Note: the PDK is modified. The flow below ran on IHP SG13G2 with a modified .lib file, in which the cells' delays, pin capacitances and power were randomly rescaled. The results are therefore not those of the original IHP SG13G2. The other PDK files (.lef, .gds, wire RC) are unchanged.

<file path="src/rtl/stream_arb4x1_if.sv">
// Purpose: stream bundle between four requesters and one downstream consumer.
// Latency: none, wiring only.
// Backpressure: valid/ready on every requester lane and on the output.
interface stream_arb4x1_if #(
  parameter int DATA_WIDTH = 32
);
  logic [3:0]            in_valid;
  logic [DATA_WIDTH-1:0] in_data [4];
  logic [3:0]            in_last;
  logic [3:0]            in_ready;
  logic                  out_valid;
  logic [DATA_WIDTH-1:0] out_data;
  logic                  out_last;
  logic                  out_ready;

  // Source side: drives the requester lanes and the downstream ready.
  modport master (
    output in_valid, in_data, in_last, out_ready,
    input  in_ready, out_valid, out_data, out_last
  );

  // Arbiter side.
  modport slave (
    input  in_valid, in_data, in_last, out_ready,
    output in_ready, out_valid, out_data, out_last
  );
endinterface

</file>
<file path="src/rtl/stream_arb4x1.sv">
// Purpose: 4:1 round-robin packet arbiter with per-packet beat watchdog.
// Latency: one cycle from accepted input beat to registered output beat.
// Backpressure: in_ready of the granted lane follows (!out_valid || out_ready); no bubble on a full pipe.
module stream_arb4x1 #(
  parameter int DATA_WIDTH = 32,
  parameter int MAX_BEATS  = 16
) (
  input  logic           clk,
  input  logic           rst_n,
  stream_arb4x1_if.slave bus,
  input  logic [3:0]     req_mask,
  output logic [1:0]     grant_sel,
  output logic           busy,
  output logic           timeout
);

  localparam int CNT_W = $clog2(MAX_BEATS + 1);

  typedef enum logic {IDLE, BUSY} state_t;

  state_t                state, state_nxt;
  logic [1:0]            rr_ptr, rr_nxt;
  logic [1:0]            grant_nxt;
  logic [CNT_W-1:0]      beat_cnt, cnt_nxt;
  logic                  timeout_nxt;
  logic [3:0]            eligible;
  logic [1:0]            cand;
  logic [1:0]            win_idx;
  logic                  win_found;
  logic [3:0]            ready_vec;
  logic                  accept;
  logic [DATA_WIDTH-1:0] sel_data;
  logic                  sel_last;
  logic                  out_valid_q;
  logic [DATA_WIDTH-1:0] out_data_q;
  logic                  out_last_q;

  assign sel_data      = bus.in_data[grant_sel];
  assign sel_last      = bus.in_last[grant_sel];
  assign bus.in_ready  = ready_vec;
  assign bus.out_valid = out_valid_q;
  assign bus.out_data  = out_data_q;
  assign bus.out_last  = out_last_q;
  assign busy          = (state == BUSY);

  // Round-robin search: start one past the last served requester and wrap.
  always_comb begin
    eligible  = bus.in_valid & ~req_mask;
    cand      = 2'd0;
    win_idx   = 2'd0;
    win_found = 1'b0;
    for (int i = 1; i <= 4; i++) begin
      cand = rr_ptr + 2'(i);
      if (!win_found && eligible[cand]) begin
        win_found = 1'b1;
        win_idx   = cand;
      end
    end
  end

  // Next-state, handshake and watchdog decisions.
  always_comb begin
    state_nxt   = state;
    grant_nxt   = grant_sel;
    rr_nxt      = rr_ptr;
    cnt_nxt     = beat_cnt;
    timeout_nxt = 1'b0;
    ready_vec   = 4'b0000;
    accept      = 1'b0;
    case (state)
      IDLE: begin
        // Mask only gates new grants; it is sampled here and nowhere else.
        if (win_found) begin
          state_nxt = BUSY;
          grant_nxt = win_idx;
          cnt_nxt   = '0;
        end
      end
      BUSY: begin
        ready_vec[grant_sel] = !out_valid_q || bus.out_ready;
        accept               = bus.in_valid[grant_sel] && ready_vec[grant_sel];
        if (accept) begin
          cnt_nxt = beat_cnt + CNT_W'(1);
          if (sel_last) begin
            state_nxt = IDLE;
            rr_nxt    = grant_sel;
          end else if (cnt_nxt == CNT_W'(MAX_BEATS)) begin
            // Runaway packet: release the grant, beats already taken stay in flight.
            state_nxt   = IDLE;
            rr_nxt      = grant_sel;
            timeout_nxt = 1'b1;
          end
        end
      end
      default: state_nxt = IDLE;
    endcase
  end

  // Arbitration state registers; rr_ptr resets to 3 so the first search begins at 0.
  always_ff @(posedge clk or negedge rst_n) begin
    if (!rst_n) begin
      state     <= IDLE;
      grant_sel <= 2'd0;
      rr_ptr    <= 2'd3;
      beat_cnt  <= '0;
      timeout   <= 1'b0;
    end else begin
      state     <= state_nxt;
      grant_sel <= grant_nxt;
      rr_ptr    <= rr_nxt;
      beat_cnt  <= cnt_nxt;
      timeout   <= timeout_nxt;
    end
  end

  // Output register: reload on accept (even while draining), otherwise clear valid once taken.
  always_ff @(posedge clk or negedge rst_n) begin
    if (!rst_n) begin
      out_valid_q <= 1'b0;
      out_data_q  <= '0;
      out_last_q  <= 1'b0;
    end else if (accept) begin
      out_valid_q <= 1'b1;
      out_data_q  <= sel_data;
      out_last_q  <= sel_last;
    end else if (bus.out_ready) begin
      out_valid_q <= 1'b0;
    end
  end

endmodule

</file>
<file path="src/flat_wrapper.sv">
// flat-port wrapper written by rule: the top's interface ports become plain ports
module stream_arb4x1_flat 
#(
  parameter int DATA_WIDTH = 32,
  parameter int MAX_BEATS  = 16
)
  (clk, rst_n, req_mask, grant_sel, busy, timeout, bus_in_valid, bus_in_data, bus_in_last, bus_out_ready, bus_in_ready, bus_out_valid, bus_out_data, bus_out_last);
  stream_arb4x1_if #(.DATA_WIDTH(DATA_WIDTH)) bus_i ();
  input  logic clk;
  input  logic rst_n;
  input  logic [3:0] req_mask;
  output logic [1:0] grant_sel;
  output logic busy;
  output logic timeout;
  input wire logic [$bits(bus_i.in_valid)-1:0] bus_in_valid;
  input wire logic [$bits(bus_i.in_data)-1:0] bus_in_data;
  input wire logic [$bits(bus_i.in_last)-1:0] bus_in_last;
  input wire logic [$bits(bus_i.out_ready)-1:0] bus_out_ready;
  output wire logic [$bits(bus_i.in_ready)-1:0] bus_in_ready;
  output wire logic [$bits(bus_i.out_valid)-1:0] bus_out_valid;
  output wire logic [$bits(bus_i.out_data)-1:0] bus_out_data;
  output wire logic [$bits(bus_i.out_last)-1:0] bus_out_last;
  assign bus_i.in_valid = bus_in_valid;
  assign bus_i.in_data = {>>{bus_in_data}};
  assign bus_i.in_last = bus_in_last;
  assign bus_i.out_ready = bus_out_ready;
  assign bus_in_ready = bus_i.in_ready;
  assign bus_out_valid = bus_i.out_valid;
  assign bus_out_data = bus_i.out_data;
  assign bus_out_last = bus_i.out_last;
  stream_arb4x1 #(.DATA_WIDTH(DATA_WIDTH), .MAX_BEATS(MAX_BEATS)) u_core (.clk(clk), .rst_n(rst_n), .bus(bus_i), .req_mask(req_mask), .grant_sel(grant_sel), .busy(busy), .timeout(timeout));
endmodule
</file>
<file path="config.mk">
export PLATFORM = ihp-sg13g2
export DESIGN_NAME = stream_arb4x1_flat
export DESIGN_NICKNAME = d
export VERILOG_FILES = /design/src/rtl/stream_arb4x1_if.sv /design/src/rtl/stream_arb4x1.sv /design/src/flat_wrapper.sv
export SDC_FILE = /design/constraint.sdc
export NUM_CORES = 1
export LEC_CHECK = 0
export ABC_AREA = 1
export BUFFER_PORTS_ARGS = -buffer_cell sg13g2_buf_2
export CAP_MARGIN = 20
export CORE_MARGIN = 20
export CORE_UTILIZATION = 30
export DETAILED_ROUTE_END_ITERATION = 6
export LIB_FILES = /design/modified/sg13g2_stdcell_typ_1p20V_25C.lib
export PLACE_DENSITY_LB_ADDON = 0.1
export SYNTH_ARGS = -nofsm -noshare
export SYNTH_HDL_FRONTEND = slang
export SYNTH_SLANG_ARGS = --single-unit
</file>
<file path="constraint.sdc">
create_clock -name clk -period 1.98 [get_ports clk]
set_input_delay 0.495 -clock clk [delete_from_list [all_inputs] [get_ports clk]]
set_output_delay 0.495 -clock clk [all_outputs]
set_load 0.05 [all_outputs]
</file>
<file path="ihp-sg13g2_excerpts/config.mk">
# Excerpt of ihp-sg13g2/config.mk
# The design's config.mk overrides what is set with ?=.
export DONT_USE_CELLS += \
sg13g2_lgcp_1 \
sg13g2_sighold \
sg13g2_slgcp_1 \
sg13g2_dfrbp_2
export CORE_MARGIN ?= 17.5
export PLACE_DENSITY ?= 0.65
export MIN_ROUTING_LAYER    ?= Metal2
export MAX_ROUTING_LAYER    ?= Metal5
</file>
<file path="ihp-sg13g2_excerpts/tech.lef">
# Excerpt of ihp-sg13g2/lef/sg13g2_tech.lef
LAYER Metal2
  TYPE ROUTING ;
  DIRECTION VERTICAL ;
  PITCH 0.48 ;
  WIDTH 0.20 ;
END Metal2
LAYER Metal3
  TYPE ROUTING ;
  DIRECTION HORIZONTAL ;
  PITCH 0.42 ;
  WIDTH 0.20 ;
END Metal3
LAYER Metal4
  TYPE ROUTING ;
  DIRECTION VERTICAL ;
  PITCH 0.48 ;
  WIDTH 0.20 ;
END Metal4
LAYER Metal5
  TYPE ROUTING ;
  DIRECTION HORIZONTAL ;
  PITCH 0.42 ;
  WIDTH 0.20 ;
END Metal5
# Excerpt of ihp-sg13g2/lef/sg13g2_stdcell.lef
SITE CoreSite
  CLASS CORE ;
  SIZE 0.48 BY 3.78 ;
END CoreSite
</file>
<file path="ihp-sg13g2_excerpts/setRC.tcl">
# Excerpt of ihp-sg13g2/setRC.tcl
# kohm/um and pF/um, for estimates until the routed wires are extracted.
set_layer_rc -layer Metal2 -resistance 2.53519E-03 -capacitance 1.69121E-04
set_layer_rc -layer Metal3 -resistance 1.54329E-03 -capacitance 1.82832E-04
set_layer_rc -layer Metal4 -resistance 6.31424E-04 -capacitance 1.66454E-04
set_layer_rc -layer Metal5 -resistance 6.84051E-04 -capacitance 8.57431E-05
set_wire_rc -signal -resistance 2.07259E-03 -capacitance 1.73072E-04
set_wire_rc -clock -resistance 2.48603E-03 -capacitance 1.44812E-04
</file>
<file path="ihp-sg13g2_excerpts/modified/cells.lib">
/* modified .lib: these are not the original PDK's values */
/* An excerpt, not the whole library; the values are the modified ones that the flow read. Cells:
   for some kinds of gate, the type with the most total area after synthesis of run 1. It also
   covers part of the worst setup path after synthesis of run 1. Some of that path's arcs have their
   delay table, with only the index points near the path's slews and loads. Further tables are
   examples, with their first few index points only. Everything else is left out. */
/* /design/modified/sg13g2_stdcell_typ_1p20V_25C.lib (modified) */
library (sg13g2_stdcell_typ_1p20V_25C) {
  delay_model : table_lookup;
  capacitive_load_unit (1,pf);
  leakage_power_unit : "1pW";
  time_unit : "1ns";
  voltage_unit : "1V";
  nom_voltage : 1.2;
  power_lut_template (POWER_7x7ds1) {
    variable_1 : input_transition_time;
    variable_2 : total_output_net_capacitance;
  }
  lu_table_template (TIMING_DELAY_7x7ds1) {
    variable_1 : input_net_transition;
    variable_2 : total_output_net_capacitance;
  }
  power_lut_template (passive_POWER_7x1ds1) {
    variable_1 : input_transition_time;
  }
  cell (sg13g2_a22oi_1) {
    area : 10.8486;
    cell_leakage_power : 77.7644;
    pin (Y) {
      direction : "output";
      function : "!((A1*A2)+(B1*B2))";
      max_capacitance : 0.3;
      timing () {
        related_pin : "A1";
        timing_sense : negative_unate;
        timing_type : combinational;
        cell_rise (TIMING_DELAY_7x7ds1) {
          index_1 ("0.0186, 0.0966, 0.174");
          index_2 ("0.001, 0.0234, 0.039");
          values ( \
            "0.0692164, 0.237504, 0.352948", \
            "0.104996, 0.280136, 0.396058", \
            "0.126273, 0.315621, 0.43258" \
          );
        }
      }
      internal_power () {
        related_pin : "B2";
        rise_power (POWER_7x7ds1) {
          index_1 ("0.0186, 0.0966");
          index_2 ("0.001, 0.0234, 0.039");
          values ( \
            "0.0043663, 0.0047786, 0.0047587", \
            "0.00391949, 0.00439707, 0.00449901" \
          );
        }
      }
    }
    pin (A1) {
      direction : "input";
      capacitance : 0.00263807;
    }
    pin (A2) {
      direction : "input";
      capacitance : 0.00263134;
    }
    pin (B1) {
      direction : "input";
      capacitance : 0.00258219;
    }
    pin (B2) {
      direction : "input";
      capacitance : 0.00256308;
    }
  }
  cell (sg13g2_and2_1) {
    area : 9.072;
    cell_leakage_power : 137.61;
    pin (X) {
      direction : "output";
      function : "(A*B)";
      max_capacitance : 0.3;
      timing () {
        related_pin : "A";
        timing_sense : positive_unate;
        timing_type : combinational;
        cell_rise (TIMING_DELAY_7x7ds1) {
          index_1 ("0.0186, 0.0966");
          index_2 ("0.001, 0.0234, 0.039");
          values ( \
            "0.0901646, 0.183712, 0.243148", \
            "0.133943, 0.228813, 0.288146" \
          );
        }
      }
    }
    pin (A) {
      direction : "input";
      capacitance : 0.00170352;
    }
    pin (B) {
      direction : "input";
      capacitance : 0.0016992;
    }
  }
  cell (sg13g2_buf_1) {
    area : 7.2576;
    pin (X) {
      direction : "output";
      function : "A";
      max_capacitance : 0.3;
      timing () {
        related_pin : "A";
        timing_sense : positive_unate;
        timing_type : combinational;
        cell_rise (TIMING_DELAY_7x7ds1) {
          index_1 ("0.0966, 0.174");
          index_2 ("0.0234, 0.039");
          values ( \
            "0.292487, 0.378035", \
            "0.334727, 0.420112" \
          );
        }
      }
    }
    pin (A) {
      direction : "input";
      capacitance : 0.00221812;
    }
  }
  cell (sg13g2_buf_16) {
    area : 45.36;
    cell_leakage_power : 914.357;
    pin (X) {
      direction : "output";
      function : "A";
      max_capacitance : 4.8;
    }
    pin (A) {
      direction : "input";
      capacitance : 0.0167089;
    }
  }
  cell (sg13g2_buf_2) {
    area : 9.072;
    pin (X) {
      direction : "output";
      function : "A";
      max_capacitance : 0.6;
      timing () {
        related_pin : "A";
        timing_sense : positive_unate;
        timing_type : combinational;
        cell_rise (TIMING_DELAY_7x7ds1) {
          index_1 ("0.0186, 0.0966, 0.174");
          index_2 ("0.001, 0.0468");
          values ( \
            "0.109894, 0.247356", \
            "0.183276, 0.322857", \
            "0.230757, 0.373241" \
          );
        }
      }
    }
    pin (A) {
      direction : "input";
      capacitance : 0.00256687;
    }
  }
  cell (sg13g2_dfrbpq_1) {
    area : 48.9888;
    cell_leakage_power : 515.621;
    pin (Q) {
      direction : "output";
      function : "IQ";
      max_capacitance : 0.3;
      timing () {
        related_pin : "CLK";
        timing_sense : non_unate;
        timing_type : rising_edge;
        cell_rise (TIMING_DELAY_7x7ds1) {
          index_1 ("0.0186, 0.0966, 0.174");
          index_2 ("0.039, 0.0648, 0.108");
          values ( \
            "0.458229, 0.582564, 0.789371", \
            "0.524422, 0.648138, 0.855082", \
            "0.568601, 0.692298, 0.899178" \
          );
        }
      }
    }
    pin (CLK) {
      direction : "input";
      capacitance : 0.00182799;
      internal_power () {
        rise_power (passive_POWER_7x1ds1) {
          index_1 ("0.0186, 0.0966, 0.174");
          values ( \
            "0.0149132, 0.0143917, 0.0144273" \
          );
        }
      }
    }
    pin (D) {
      direction : "input";
      capacitance : 0.000936949;
    }
    pin (RESET_B) {
      direction : "input";
      capacitance : 0.0033572;
    }
    ff (IQ,IQN) {
      clear : "RESET_B'";
      clocked_on : "CLK";
      next_state : "D";
    }
  }
  cell (sg13g2_inv_1) {
    area : 5.4432;
    cell_leakage_power : 35.2818;
    pin (Y) {
      direction : "output";
      function : "!(A)";
      max_capacitance : 0.3;
      timing () {
        related_pin : "A";
        timing_sense : negative_unate;
        timing_type : combinational;
        cell_fall (TIMING_DELAY_7x7ds1) {
          index_1 ("0.3294, 0.6408");
          index_2 ("0.001, 0.0234, 0.039");
          values ( \
            "0.0754824, 0.239351, 0.30675", \
            "0.0974282, 0.328149, 0.419471" \
          );
        }
      }
    }
    pin (A) {
      direction : "input";
      capacitance : 0.00194987;
    }
  }
  cell (sg13g2_mux2_1) {
    area : 18.144;
    cell_leakage_power : 155.194;
    pin (X) {
      direction : "output";
      function : "(!S*A0)+(S*A1)";
      max_capacitance : 0.3;
      timing () {
        related_pin : "A0";
        timing_sense : positive_unate;
        timing_type : combinational;
        cell_rise (TIMING_DELAY_7x7ds1) {
          index_1 ("0.0186, 0.0966");
          index_2 ("0.001, 0.0234");
          values ( \
            "0.1112, 0.2106", \
            "0.161187, 0.261055" \
          );
        }
      }
    }
    pin (A0) {
      direction : "input";
      capacitance : 0.00191858;
    }
    pin (A1) {
      direction : "input";
      capacitance : 0.00199038;
    }
    pin (S) {
      direction : "input";
      capacitance : 0.00348471;
    }
  }
  cell (sg13g2_nand2_1) {
    area : 7.2576;
    cell_leakage_power : 45.4975;
    pin (Y) {
      direction : "output";
      function : "!(A*B)";
      max_capacitance : 0.3;
      timing () {
        related_pin : "A";
        timing_sense : negative_unate;
        timing_type : combinational;
        cell_rise (TIMING_DELAY_7x7ds1) {
          index_1 ("0.0186, 0.0966");
          index_2 ("0.001, 0.0234");
          values ( \
            "0.0329411, 0.125947", \
            "0.0633731, 0.187794" \
          );
        }
      }
    }
    pin (A) {
      direction : "input";
      capacitance : 0.00230874;
    }
    pin (B) {
      direction : "input";
      capacitance : 0.0023825;
    }
  }
  cell (sg13g2_nor2_1) {
    area : 7.2576;
    cell_leakage_power : 49.7541;
    pin (Y) {
      direction : "output";
      function : "!(A+B)";
      max_capacitance : 0.3;
      timing () {
        related_pin : "B";
        timing_sense : negative_unate;
        timing_type : combinational;
        cell_rise (TIMING_DELAY_7x7ds1) {
          index_1 ("0.0186, 0.0966");
          index_2 ("0.001, 0.0234, 0.039");
          values ( \
            "0.0453679, 0.214892, 0.330211", \
            "0.0746474, 0.260081, 0.375528" \
          );
        }
      }
      internal_power () {
        related_pin : "B";
        rise_power (POWER_7x7ds1) {
          index_1 ("0.0186, 0.0966, 0.174");
          index_2 ("0.001, 0.0234");
          values ( \
            "0.00180351, 0.00214083", \
            "0.00173615, 0.00193633", \
            "0.00186057, 0.00191847" \
          );
        }
      }
    }
    pin (A) {
      direction : "input";
      capacitance : 0.00231092;
    }
    pin (B) {
      direction : "input";
      capacitance : 0.00221849;
    }
  }
  cell (sg13g2_nor2b_1) {
    area : 9.072;
    pin (Y) {
      direction : "output";
      function : "!(A+!B_N)";
      max_capacitance : 0.3;
      timing () {
        related_pin : "B_N";
        timing_sense : positive_unate;
        timing_type : combinational;
        cell_rise (TIMING_DELAY_7x7ds1) {
          index_1 ("0.174, 0.3294");
          index_2 ("0.039, 0.0648");
          values ( \
            "0.446418, 0.636659", \
            "0.486964, 0.677247" \
          );
        }
      }
    }
    pin (A) {
      direction : "input";
      capacitance : 0.00222184;
    }
    pin (B_N) {
      direction : "input";
      capacitance : 0.00172211;
    }
  }
  cell (sg13g2_o21ai_1) {
    area : 9.072;
    cell_leakage_power : 81.0496;
    pin (Y) {
      direction : "output";
      function : "!((A1+A2)*B1)";
      max_capacitance : 0.3;
      timing () {
        related_pin : "A1";
        timing_sense : negative_unate;
        timing_type : combinational;
        cell_rise (TIMING_DELAY_7x7ds1) {
          index_1 ("0.0186, 0.0966");
          index_2 ("0.001, 0.0234");
          values ( \
            "0.111625, 0.373457", \
            "0.159232, 0.427573" \
          );
        }
      }
    }
    pin (A1) {
      direction : "input";
      capacitance : 0.00269724;
    }
    pin (A2) {
      direction : "input";
      capacitance : 0.00267248;
    }
    pin (B1) {
      direction : "input";
      capacitance : 0.0025677;
    }
  }
  cell (sg13g2_xnor2_1) {
    area : 14.5152;
    cell_leakage_power : 122.703;
    pin (Y) {
      direction : "output";
      function : "!(A^B)";
      max_capacitance : 0.3;
      timing () {
        related_pin : "A";
        timing_sense : non_unate;
        timing_type : combinational;
        cell_rise (TIMING_DELAY_7x7ds1) {
          index_1 ("0.0186, 0.0966, 0.174");
          index_2 ("0.001, 0.0234, 0.039");
          values ( \
            "0.0908415, 0.311313, 0.461499", \
            "0.136836, 0.365034, 0.515828", \
            "0.165409, 0.411433, 0.56353" \
          );
        }
      }
    }
    pin (A) {
      direction : "input";
      capacitance : 0.00416012;
    }
    pin (B) {
      direction : "input";
      capacitance : 0.00376535;
    }
  }
}
</file>
The following results are with the modified .lib, not the original.
# Word level (Yosys, flattened, before mapping)
# Index checks and enable logic that the tools add are counted.
[totals] regBits=45 latchBits=0 ram_bits=0 rom_bits=0 output_inout_bits=42 wordCells=87 mem_count=0
[classes] addsub=4 multipliers=0 div_mod_pow=0 magnitude_cmp=7 eq_ne=3 n_shift=0 n_mux=45 bitwise_logic=5 n_reduce_logical=15
[ops] cell="binary-select mux 32 bit (select 2 bit)" count=1
[ops] cell="2-to-1 mux 32 bit" count=2
[ops] cell="2-to-1 mux 1 bit" count=23
[ops] cell="less-than comparator 2 x 3 -> 1 bit (second input constant)" count=5
[ops] cell="binary-select mux 1 bit (select 2 bit)" count=7
[ops] cell="2-to-1 mux 2 bit" count=6
[ops] cell="2-to-1 mux 5 bit" count=2
[ops] cell="case mux 5 bit (2 select lines)" count=1
[ops] cell="AND 4 bit" count=2
[ops] cell="adder 5 x 1 -> 5 bit (second input constant)" count=1
[ops] cell="equality test 5 bit (second input constant)" count=1
[ops] cell="logical AND 1 bit" count=5
[ops] cell="adder 2 bit (second input constant)" count=2
[ops] cell="logical NOT 1 bit" count=4
[ops] cell="2-to-1 mux 4 bit" count=1
[ops] cell="NOT 4 bit" count=1
[ops] cell="AND reduction 2 bit" count=2
[ops] cell="nonzero test 2 bit" count=2
[ops] cell="greater-or-equal comparator 3 bit (second input constant)" count=1
[ops] cell="NOT 2 -> 3 bit" count=1
[ops] cell="AND reduction 3 bit" count=1
[ops] cell="adder 2 x 1 -> 2 bit (second input constant)" count=1
[ops] cell="demux 1 bit (select 2 bit)" count=1
[ops] cell="greater-or-equal comparator 2 x 1 -> 1 bit (second input constant)" count=1
[ops] cell="5 further kinds" count=5

# Depth between registers and ports, before layout
# Gate-level depths: netlist of run 1.
[logic_depth] depth_word=16 depth_mapped=12

# Worst setup path after synthesis of run 1
# Ideal clock, no wire load.
[synth_timing] kind="register -> output" start="register u_core.grant_sel[0]" end="output bus_in_ready[1]" t_arrival_ps=1842 setup_slack_ps=-357 path_stages_with_launch=6 path_cell_list="dfrbpq_1 -> inv_1 -> nor2_1 -> buf_2 -> buf_1 -> nor2b_1"
[synth_via] elab_chain_cells=6 elab_cells_between_ends=7
[synth_lines] element="start, declared" line="stream_arb4x1.sv:12" source="output logic [1:0] grant_sel,"
[synth_lines] element="start signal, assigned" line="stream_arb4x1.sv:109" source="grant_sel <= grant_nxt;"
[synth_lines] element="less-than comparator 2 x 3 -> 1 bit (implied by the code) / greater-or-equal comparator 2 x 1 -> 1 bit (equally long branches)" line="stream_arb4x1.sv:80" source="ready_vec[grant_sel] = !out_valid_q || bus.out_ready;"
[synth_lines] element="logical AND 1 bit (implied by the code)" line="stream_arb4x1.sv:80"
[synth_lines] element="2-to-1 mux 1 bit (implied by the code)" line="stream_arb4x1.sv:80"
[synth_lines] element="demux 1 bit (select 2 bit) *" line="stream_arb4x1.sv:80"
[synth_lines] element="AND 4 bit (no source line) *"
[synth_lines] element="2-to-1 mux 4 bit *" line="stream_arb4x1.sv:70" source="case (state)"
[synth_lines] element="end, declared" line="flat_wrapper.sv:19" source="output wire logic [$bits(bus_i.in_ready)-1:0] bus_in_ready;"
# Mark *: on every way between the ends. The rest lies on a longest branch, timed or not.

# Worst setup path in the final report of run 1
[layout_timing] start="register u_core.out_valid_q (netlist: u_core.bus.out_valid)" end="output bus_in_ready[1]"
[layout_via] elab_chain_cells=4
[layout_lines] element="start, declared" line="stream_arb4x1.sv:34" source="logic out_valid_q;"
[layout_lines] element="start signal, assigned" line="stream_arb4x1.sv:119" source="out_valid_q <= 1'b0;"
[layout_lines] element="start signal, assigned" line="stream_arb4x1.sv:123" source="out_valid_q <= 1'b1;"
[layout_lines] element="start signal, assigned" line="stream_arb4x1.sv:127" source="out_valid_q <= 1'b0;"
[layout_lines] element="logical NOT 1 bit" line="stream_arb4x1.sv:80"
[layout_lines] element="logical OR 1 bit" line="stream_arb4x1.sv:80"
[layout_lines] element="AND 4 bit (no source line)"
[layout_lines] element="2-to-1 mux 4 bit" line="stream_arb4x1.sv:70"
# Every way passes these cells.

# The excerpt's cells in the synthesized netlist of run 1
[synth_cell_usage] lib_cell="dfrbpq_1" count=45 area_um2=2204.5
[synth_cell_usage] lib_cell="a22oi_1" count=68 area_um2=737.7
[synth_cell_usage] lib_cell="nor2_1" count=68 area_um2=493.5
[synth_cell_usage] lib_cell="and2_1" count=33 area_um2=299.4
[synth_cell_usage] lib_cell="buf_16" count=3 area_um2=136.1
[synth_cell_usage] lib_cell="inv_1" count=23 area_um2=125.2
[synth_cell_usage] lib_cell="nand2_1" count=15 area_um2=108.9
[synth_cell_usage] lib_cell="nor2b_1" count=11 area_um2=99.8
[synth_cell_usage] lib_cell="buf_1" count=12 area_um2=87.1
[synth_cell_usage] lib_cell="buf_2" count=7 area_um2=63.5
[synth_cell_usage] lib_cell="o21ai_1" count=3 area_um2=27.2
[synth_cell_usage] lib_cell="mux2_1" count=1 area_um2=18.1
[synth_cell_usage] lib_cell="xnor2_1" count=1 area_um2=14.5
[synth_cell_usage] lib_cell="other types (7)" count=59 area_um2=722.1
[synth_cell_usage] lib_cell="all cells" count=349 area_um2=5137.6

# Slew, load and delay along the worst setup path after synthesis of run 1
# Ideal clock, no wire load.
[synth_path_start] kind="register -> output" launch_clock_arrival_ns=0.0000
[synth_arcs] lib_cell="dfrbpq_1" arc="CLK -> Q" edges="rise -> rise" in_slew_ns=0.0000 fanout=6 load_pF=0.0617 arc_delay_ns=0.5522
[synth_arcs] lib_cell="inv_1" arc="A -> Y" edges="rise -> fall" in_slew_ns=0.4442 fanout=2 load_pF=0.0045 arc_delay_ns=0.1130
[synth_arcs] lib_cell="nor2_1" arc="B -> Y" edges="fall -> rise" in_slew_ns=0.0938 fanout=1 load_pF=0.0026 arc_delay_ns=0.0869
[synth_arcs] lib_cell="buf_2" arc="A -> X" edges="rise -> rise" in_slew_ns=0.0998 fanout=8 load_pF=0.0198 arc_delay_ns=0.2427
[synth_arcs] lib_cell="buf_1" arc="A -> X" edges="rise -> rise" in_slew_ns=0.1059 fanout=10 load_pF=0.0253 arc_delay_ns=0.3080
[synth_arcs] lib_cell="nor2b_1" arc="B_N -> Y" edges="rise -> rise" in_slew_ns=0.2190 fanout=1 load_pF=0.0500 arc_delay_ns=0.5393
[synth_capture] t_arrival_ns=1.8420 t_required_ns=1.4850 setup_slack_ns=-0.3570

The following results are with the modified .lib, not the original.
==> results of run 1 <==
## sequential cells by signal, indices dropped and copies added (netlist names)
| name | count |
|---|---|
| u_core.bus.out_last | 1 |
| u_core.grant_sel | 2 |
| u_core.timeout | 1 |
| u_core.rr_ptr | 2 |
| u_core.busy | 1 |
| u_core.beat_cnt | 5 |
| u_core.bus.out_valid | 1 |
| u_core.bus.out_data | 32 |
## cell type report
class,count,area (µm²),area share [%]
Timing Repair Buffer,266,3180,37.9
Multi-Input combinational cell,258,2670,31.9
Sequential cell,45,2210,26.4
Inverter,23,149,1.77
Clock buffer,9,131,1.56
Clock inverter,7,38.1,0.455
## metal layers
| metal | vias up | GRT usage (%) | wire length [µm] |
|---|---|---|---|
| Metal1 | 1767 | - | - |
| Metal2 | 1426 | 17.8 | 8990 |
| Metal3 | 43 | 12.8 | 7340 |
| Metal4 | 0 | 0 | 167 |
| Metal5 | - | 0 | 0 |
## report_power, final
group / switching [mW] / internal, mW
registers: 0.174 / 2.48
clock network: 0.173 / 0.221
logic: 1.98 / 2.48
## per-stage QoR
step                      cells  setup TNS, ns
after floorplan             349              0
after global placement      574          -3.38
after detailed placement    574          -4.69
after CTS                   604          -5.14
after global routing        608         -10.31
final                       608          -4.33
## logic make-up (layout without fill, tap and decap cells)
| group | after synthesis | after routing | synth area share [%] |
|---|---|---|---|
| AO/OA/AOI/OAI | 113 | 113 | 25.6 |
| XOR/XNOR | 1 | 1 | 0.283 |
| buffers and inverters | 46 | 305 | 8.48 |
| flip-flops | 45 | 45 | 42.9 |
| multiplexers | 1 | 1 | 0.353 |
| AND/OR/NAND/NOR | 143 | 143 | 22.4 |
## path summary, 6_finish.rpt
path | depth (start not counted) | endpoint | slack [ns]
setup / recovery | 6 | bus_in_ready[1] | -0.30
hold / removal | 4 | u_core.timeout$_DFF_PN0_ | 0.38
setup reg to reg | 8 | u_core.bus.out_last$_DFFE_PN0P_ | -0.19
hold reg to reg | 2 | u_core.bus.out_data[27]$_DFFE_PN0P_ | 0.51
max in group asynchronous | 3 | u_core.bus.out_data[12]$_DFFE_PN0P_ | 0.89
min in group asynchronous | 1 | u_core.bus.out_data[1]$_DFFE_PN0P_ | 0.48
## cell usage in the layout (no fill, tap or decap)
| cell | count |
|---|---|
| a21oi_1 | 5 |
| a21oi_2 | 37 |
| a22oi_1 | 68 |
| and2_1 | 33 |
| buf_1 | 30 |
| buf_16 | 9 |
| buf_2 | 191 |
| buf_4 | 12 |
| buf_8 | 33 |
| dfrbpq_1 | 40 |
| dfrbpq_2 | 5 |
| inv_1 | 25 |
| inv_2 | 3 |
| inv_4 | 1 |
| inv_8 | 1 |
| mux2_1 | 1 |
| nand2_1 | 15 |
| nand2b_1 | 1 |
| nor2_1 | 34 |
| nor2_2 | 35 |
| nor2b_1 | 7 |
| nor2b_2 | 4 |
| nor3_1 | 13 |
| nor4_1 | 1 |
| o21ai_1 | 3 |
| xnor2_1 | 1 |
## critical path: cells and delay by family (launching register included)
family | cells | cell delay (ns)
and+or+nand+nor | 1 | 0.06
buffers and inverters | 4 | 0.68
DFF | 1 | 0.37
AOI/OAI and AO/OA | 1 | 0.17
## timing repair
item                                    in CTS  in global routing
pin swaps                                    4                 11
resized for setup                           51                 87
setup buffers                               14                  5
endpoints found under the setup margin      22                 51
hold endpoints to repair                     0                  0
==> flow_summary.toml, run 1 <==
[logic_synthesis]
synthCells = 349
syn_avg_cell_area_um2 = 14.7
ys_seq_area_share_pct = 42.9
synth_top_cell_by_area = "dfrbpq_1"
synth_area_leaders = "dfrbpq_1 43%, a22oi_1 14%, nor2_1 9.6%"
ys_ff_latch = 45
synthTopCellsByCount = "68 x a22oi_1, 68 x nor2_1, 45 x dfrbpq_1"
yosysWarnings = 1
yosysTopAreaCellShare_pct = 42.9
synth_nets = 492
syn_area_um2 = 5140
ys.flop_type = "dfrbpq_1"
synth.distinct_cells = 20

[place]
finalWeightedCongestion = 0.606
detailedPlace.worstSlack_ns = -0.229
place_hpwl_um = 13700
placed_area_um2 = 7150
place.port_buffers = 184

[global_routing]
antenna_found_initial = 0
grt_pass1_wl_um = 24100
grt-ovfl-total = 0
grt_usage_pct = 7.52
grt_pass1_vias = 3572
grt_max_degree = 9

[clock_tree]
cts_inserted_buffers = 9
cts_root_buf = "buf_4"
cts_tree = "done"
clk_latency_ns = 0.50
cts_buffer_depth = 2
h-tree-depth = 3
cts_num_sinks = 45
clkTransAtPathRegs_ns = 0.09
holdBufCountCts = 0

[die]
initial_core_util_pct = 31.6
die_h_um = 171
tap_cells = 0
die_w_um = 171
rows = 33
die_area_um2 = 29200
fp.coreArea_um2 = 16300
io_pins = 185

[drt]
first_pass_iters = 4
ant_nets = 0
routed_via_density = 5.32
totalWireLength_um = 16500
drt_iter0_markers = 125
wire_per_inst_um = 27.1
drcViolationCount = 0
dr_total_vias = 3236

[finish]
finalCoreUtilization_pct = 51.5
drive_above_1_share_pct = 54.4
filler_cell_count = 995
final_nets = 746
stdcell_area_um2 = 8380
area_delta_synth_final_pct = 63.1
diodes = 0

[sta]
worst_slack_ns = -0.297
min_period_ns = 2.28
drv_fanout = 0
rsz0062_at_grt = "yes"
fin_skew_ns = 0.0105
fmax_mhz = 439
post-route-period-util_pct = 115
fin_hold_ws_ns = 0.376
hold_viol = 0
slew_headroom_pct = 87.6
finalSetupViolations = 46
worst_pin_slew_ns = 0.310
slew_viol_final = 0

[setup_path]
criticalPathCategory = "flip-flop to output pin"
cp_slowest_cell = "dfrbpq_2"
end_kind = "output pin"
worstReg2RegStart = "u_core.grant_sel[1]$_DFFE_PN0P_"
worst_ep_required_time_ns = 1.48
path_cells = "inv_2 > o21ai_1 > buf_2 > buf_1 > nor2b_2 > buf_8"
path_max_fanout = 2
crit_start = "u_core.bus.out_valid$_DFFE_PN0P_"
start_kind = "flip-flop"
arrival_ns = 1.78
cp_slowest_stage_delay_ns = 0.37

[pwr]
report.power.total_mw = 7.51
power_density_nw_per_um2 = 896
leakagePower_nw = 528
ir_drop_v = 0.0113

[job]
cap_violations = 0

[worst_hold_path]
hold_path.startpoint = "bus_in_last[3]"
hold_class = "input port to flip-flop"

[run_status]
failed_checks = "setup timing"
status = "finished, violations left"
(Power assumes the default switching activity.)
==> inputs of run 2 (changes only) <==
--- a/config.mk
+++ b/config.mk
@@ -5,7 +5,6 @@
 export SDC_FILE = /design/constraint.sdc
 export NUM_CORES = 1
 export LEC_CHECK = 0
-export ABC_AREA = 1
 export BUFFER_PORTS_ARGS = -buffer_cell sg13g2_buf_2
 export CAP_MARGIN = 20
 export CORE_MARGIN = 20
The following results are with the modified .lib, not the original.
==> run 2 against run 1 <==
Largest power group unchanged; routed wire length fell by 15%; global-route usage fell by 1.1 points; critical path depth fell by 2; the run still ends with setup timing unresolved.
==> flow_summary.toml, run 2 <==
[clock_tree]
cts_inserted_buffers = 9
clkTransAtPathRegs_ns = 0.08
clk_latency_ns = 0.50
cts_root_buf = "buf_4"
cts_buffer_depth = 2
cts_num_sinks = 45
h-tree-depth = 3
holdBufCountCts = 0
cts_tree = "done"

[global_routing]
grt_max_degree = 9
grt_usage_pct = 6.44
grt_pass1_vias = 2644
antenna_found_initial = 0
grt-ovfl-total = 0
grt_pass1_wl_um = 20100

[drt]
drt_iter0_markers = 82
ant_nets = 0
dr_total_vias = 2309
totalWireLength_um = 14100
drcViolationCount = 0
routed_via_density = 5.52
first_pass_iters = 4
wire_per_inst_um = 33.6

[finish]
finalNonFillerCells = 418
final_common_cell = "buf_2"
stdcell_area_um2 = 7260
largest_reg_flops = 32
diodes = 0
final_nets = 560
finalCoreUtilization_pct = 44.7
area_delta_synth_final_pct = 42.4
final_cell_mix = "185 x buf_2, 43 x dfrbpq_1, 38 x mux2_1, 34 x mux4_1, 23 x buf_1"
drive_above_1_share_pct = 53.8

[sta]
rsz0062_at_grt = "yes"
fin_skew_ns = 0.0148
fmax_mhz = 500
finalSetupViolations = 4
drv_fanout = 0
min_period_ns = 2.00
slew_viol_final = 0
fin_hold_ws_ns = 0.439
worst_pin_slew_ns = 0.386
slew_headroom_pct = 84.6
worst_slack_ns = -0.0187
post-route-period-util_pct = 101
hold_viol = 0
final.setup.tns_ns = -0.0548

[logic_synthesis]
yosysWarnings = 1
synth_most_common_cell = "dfrbpq_1"
syn_area_um2 = 5100
ys.flop_type = "dfrbpq_1"
ys_seq_area_share_pct = 43.2
synth_top_cell_by_area = "dfrbpq_1"
syn_avg_cell_area_um2 = 26.7
synth.distinct_cells = 28
synth_nets = 334
ys_ff_latch = 45
synth_area_leaders = "dfrbpq_1 43%, mux4_1 25%, mux2_1 14%"
synthTopCellsByCount = "45 x dfrbpq_1, 38 x mux2_1, 34 x mux4_1"
yosysTopAreaCellShare_pct = 43.2
synthCells = 191

[die]
rows = 33
die_area_um2 = 29000
die_w_um = 170
die_h_um = 170
tap_cells = 0
initial_core_util_pct = 31.4
io_pins = 185
fp.coreArea_um2 = 16200

[run_status]
failed_checks = "setup timing"
status = "finished, violations left"

[setup_path]
end_kind = "output pin"
arrival_ns = 1.50
worst_ep_required_time_ns = 1.48
cp_slowest_stage_delay_ns = 0.39
cp_slowest_cell = "dfrbpq_2"
crit_buf_inv = 3
critical-path-top-delay-family = "buffers and inverters"
path_max_fanout = 5
crit_top_cell = "buf_8"
criticalPathCategory = "flip-flop to output pin"
path_cells = "buf_8 > inv_2 > and3_1 > buf_8"
start_kind = "flip-flop"

[pwr]
power_density_nw_per_um2 = 884
report.power.total_mw = 6.41
leakagePower_nw = 592
ir_drop_v = 0.00656

[job]
cap_violations = 0

[place]
detailedPlace.worstSlack_ns = -0.117
place_hpwl_um = 12100
place.port_buffers = 184
finalWeightedCongestion = 0.613
placed_area_um2 = 6910
placed_cells = 399

[worst_hold_path]
hold_class = "input port to async pin"
[run 2: layer usage]
layer / GRT usage (%) / vias up / routed length (µm)
Metal1: - / 1274 / -
Metal2: 16.3 / 1019 / 7950
Metal3: 10.2 / 16 / 6030
Metal4: 0 / 0 / 76
Metal5: 0 / - / 0
[run 2: cell families after synthesis]
| kind of cell | count (synthesis) | synth area share [%] |
|---|---|---|
| simple gates | 40 | 7.33 |
| flops | 45 | 43.2 |
| buf+inv | 19 | 7.54 |
| mux | 72 | 38.9 |
| compound gates | 15 | 2.95 |
[run 2: worst paths after layout]
check,start,endpoint,slack (ns),cells past startpoint
worst max register to register,u_core.grant_sel[0]$_DFFE_PN0P_,u_core.bus.out_data[26]$_DFFE_PN0P_,0.08,5
worst min register to register,u_core.beat_cnt[4]$_DFFE_PN0P_,u_core.timeout$_DFF_PN0_,0.50,1
worst max-delay path,u_core.grant_sel[1]$_DFFE_PN0P_,bus_in_ready[0],-0.02,4
worst min-delay path,rst_n,u_core.bus.out_data[3]$_DFFE_PN0P_,0.44,1
min in group clk,bus_out_ready,u_core.bus.out_valid$_DFFE_PN0P_,0.47,4
max in group asynchronous,rst_n,u_core.bus.out_data[26]$_DFFE_PN0P_,0.93,2
[run 2: layout make-up]
| cell class | count | area, µm² |
|---|---|---|
| Inverter | 5 | 29.0 |
| Fill cell | 985 | 8970 |
| Clock inverter | 3 | 16.3 |
| Multi-Input combinational cell | 127 | 2520 |
| Sequential cell | 45 | 2210 |
| Timing Repair Buffer | 229 | 2350 |
| Clock buffer | 9 | 131 |
[run 2: repair_timing]
| action | 4_1_cts | 5_1_grt |
|---|---|---|
| endpoints found under the setup margin | 11 | 28 |
| gates resized for setup | 17 | 8 |
| setup buffers | 5 | 2 |
| pin swaps | 2 | 2 |
| endpoints found under the hold margin | 0 | 0 |
[run 2: report_power, final]
| group | total (mW) | switching [mW] | internal (mW) |
|---|---|---|---|
| registers | 2.64 | 0.158 | 2.48 |
| clock network | 0.381 | 0.167 | 0.214 |
| logic | 3.39 | 1.36 | 2.03 |
| total | 6.41 | 1.69 | 4.73 |
[run 2: worst register-to-register path, stage delays in order, from the launching register on]
cell	delay, ns
dfrbpq_2	0.45
mux4_1	0.42
nand2_2	0.16
buf_8	0.25
buf_8	0.20
mux2_1	0.23
==> inputs of run 3 (changes only) <==
==> constraint.sdc (replaced) <==
create_clock -name clk -period 1.75 [get_ports clk]
set_input_delay 0.4375 -clock clk [delete_from_list [all_inputs] [get_ports clk]]
set_output_delay 0.4375 -clock clk [all_outputs]
set_load 0.05 [all_outputs]
The following results are with the modified .lib, not the original.
==> run 3 against run 2 <==
The flow still finishes with violations (setup timing); routed wire length decreased by 0.75%; design area is 9.5% higher; highest routed layer unchanged; sequential power increased by 13%; setup slack worse by 0.20 ns; largest power group unchanged; register-to-register slack got worse by 0.28 ns; first-iteration DRC count rose by 6.1%; clock-buffer cell count unchanged.
==> flow_summary.toml, run 3 (same netlist as run 2, synthesis figures left out) <==
[finish]
finalNonFillerCells = 437
final_common_cell = "buf_2"
area_delta_synth_final_pct = 55.9
final_nets = 575
filler_cell_count = 923
final_cell_mix = "169 x buf_2, 41 x dfrbpq_1, 38 x mux2_1, 34 x mux4_1, 29 x buf_1"
drive_above_1_share_pct = 54.7
diodes = 0
largest_reg_flops = 32
finalCoreUtilization_pct = 49.0
stdcell_area_um2 = 7950

[die]
die_h_um = 170
fp.coreArea_um2 = 16200
tap_cells = 0
rows = 33
die_w_um = 170
io_pins = 185
die_area_um2 = 29000
initial_core_util_pct = 31.4

[sta]
slew_headroom_pct = 86.0
hold_viol = 0
fmax_mhz = 509
slew_viol_final = 0
finalSetupViolations = 46
drv_fanout = 0
worst_pin_slew_ns = 0.352
fin_hold_ws_ns = 0.411
final.setup.tns_ns = -7.59
min_period_ns = 1.97
rsz0062_at_grt = "yes"
fin_skew_ns = 0.00444
post-route-period-util_pct = 112
worst_slack_ns = -0.215

[clock_tree]
cts_inserted_buffers = 9
cts_tree = "done"
holdBufCountCts = 0
clk_latency_ns = 0.49
clkTransAtPathRegs_ns = 0.09
cts_num_sinks = 45
cts_root_buf = "buf_4"
h-tree-depth = 3
cts_buffer_depth = 2

[pwr]
leakagePower_nw = 563
ir_drop_v = 0.00916
power_density_nw_per_um2 = 1020
report.power.total_mw = 8.08

[drt]
ant_nets = 0
routed_via_density = 5.37
wire_per_inst_um = 31.9
drt_iter0_markers = 87
first_pass_iters = 5
totalWireLength_um = 14000
dr_total_vias = 2348
drcViolationCount = 0

[setup_path]
arrival_ns = 1.53
path_max_fanout = 4
criticalPathCategory = "flip-flop to output pin"
end_kind = "output pin"
worst_ep_required_time_ns = 1.31
start_kind = "flip-flop"

[place]
finalWeightedCongestion = 0.610
placed_cells = 408
place_hpwl_um = 11900
place.port_buffers = 184
placed_area_um2 = 7030
detailedPlace.worstSlack_ns = -0.205

[global_routing]
grt_max_degree = 9
grt_pass1_vias = 2725
grt-ovfl-total = 0
grt_usage_pct = 6.37
antenna_found_initial = 0
grt_pass1_wl_um = 20200

[job]
cap_violations = 0

[worst_hold_path]
hold_class = "input port to flip-flop"

[run_status]
failed_checks = "setup timing"
status = "finished, violations left"
run 3: changes by cell type in the layout (fill, tap and decap cells not counted), sizes merged:
| cell | before | now |
|---|---|---|
| inv | 8 | 12 |
| buf | 238 | 253 |
run 3: worst max-delay path, cell delays in order (launching register included):
cell	delay (ns)
dfrbpq_2	0.38
buf_8	0.18
inv_1	0.06
and3_2	0.22
buf_8	0.20
run 3: what timing repair did:
action	4_1_cts	5_1_grt
setup endpoints to repair	20	58
pin swaps	11	4
setup buffers	10	5
resized for setup	45	25
cloned	0	0
run 3: final timing paths:
kind,depth (start not counted),slack [ns],end,startpoint
hold / removal,4,0.41,u_core.bus.out_valid$_DFFE_PN0P_,bus_out_ready
hold reg to reg,1,0.49,u_core.timeout$_DFF_PN0_,u_core.beat_cnt[4]$_DFFE_PN0P_
min in group asynchronous,1,0.48,u_core.bus.out_data[31]$_DFFE_PN0P_,rst_n
setup / recovery,4,-0.22,bus_in_ready[2],u_core.grant_sel[0]$_DFFE_PN0P_
setup reg to reg,7,-0.20,u_core.beat_cnt[3]$_DFFE_PN0P_,u_core.grant_sel[0]$_DFFE_PN0P_
max in group asynchronous,2,0.81,u_core.bus.out_data[23]$_DFFE_PN0P_,rst_n
run 3: area by class of cell:
| cell class | count | area, µm² | area share (%) |
|---|---|---|---|
| inverter | 5 | 29.0 | 0.365 |
| clock inverter | 7 | 38.1 | 0.479 |
| multi-input combinational | 127 | 2540 | 32.0 |
| sequential | 45 | 2210 | 27.8 |
| timing repair buffer | 244 | 3000 | 37.7 |
| clock buffer | 9 | 131 | 1.64 |
run 3: per-layer routing:
layer	share of wire (%)	wire length [µm]	vias to the layer above	global-route usage, %
Metal2	55	7660	1019	15.3
Metal5	0	0	-	0
Metal3	45	6240	14	10.7
Metal4	0.40	56	0	0
Metal1	-	-	1315	-
run 3: power by group:
group          internal, mW  switching (mW)
Sequential             2.81           0.177
Combinational          3.00            1.64
Clock                 0.250           0.195
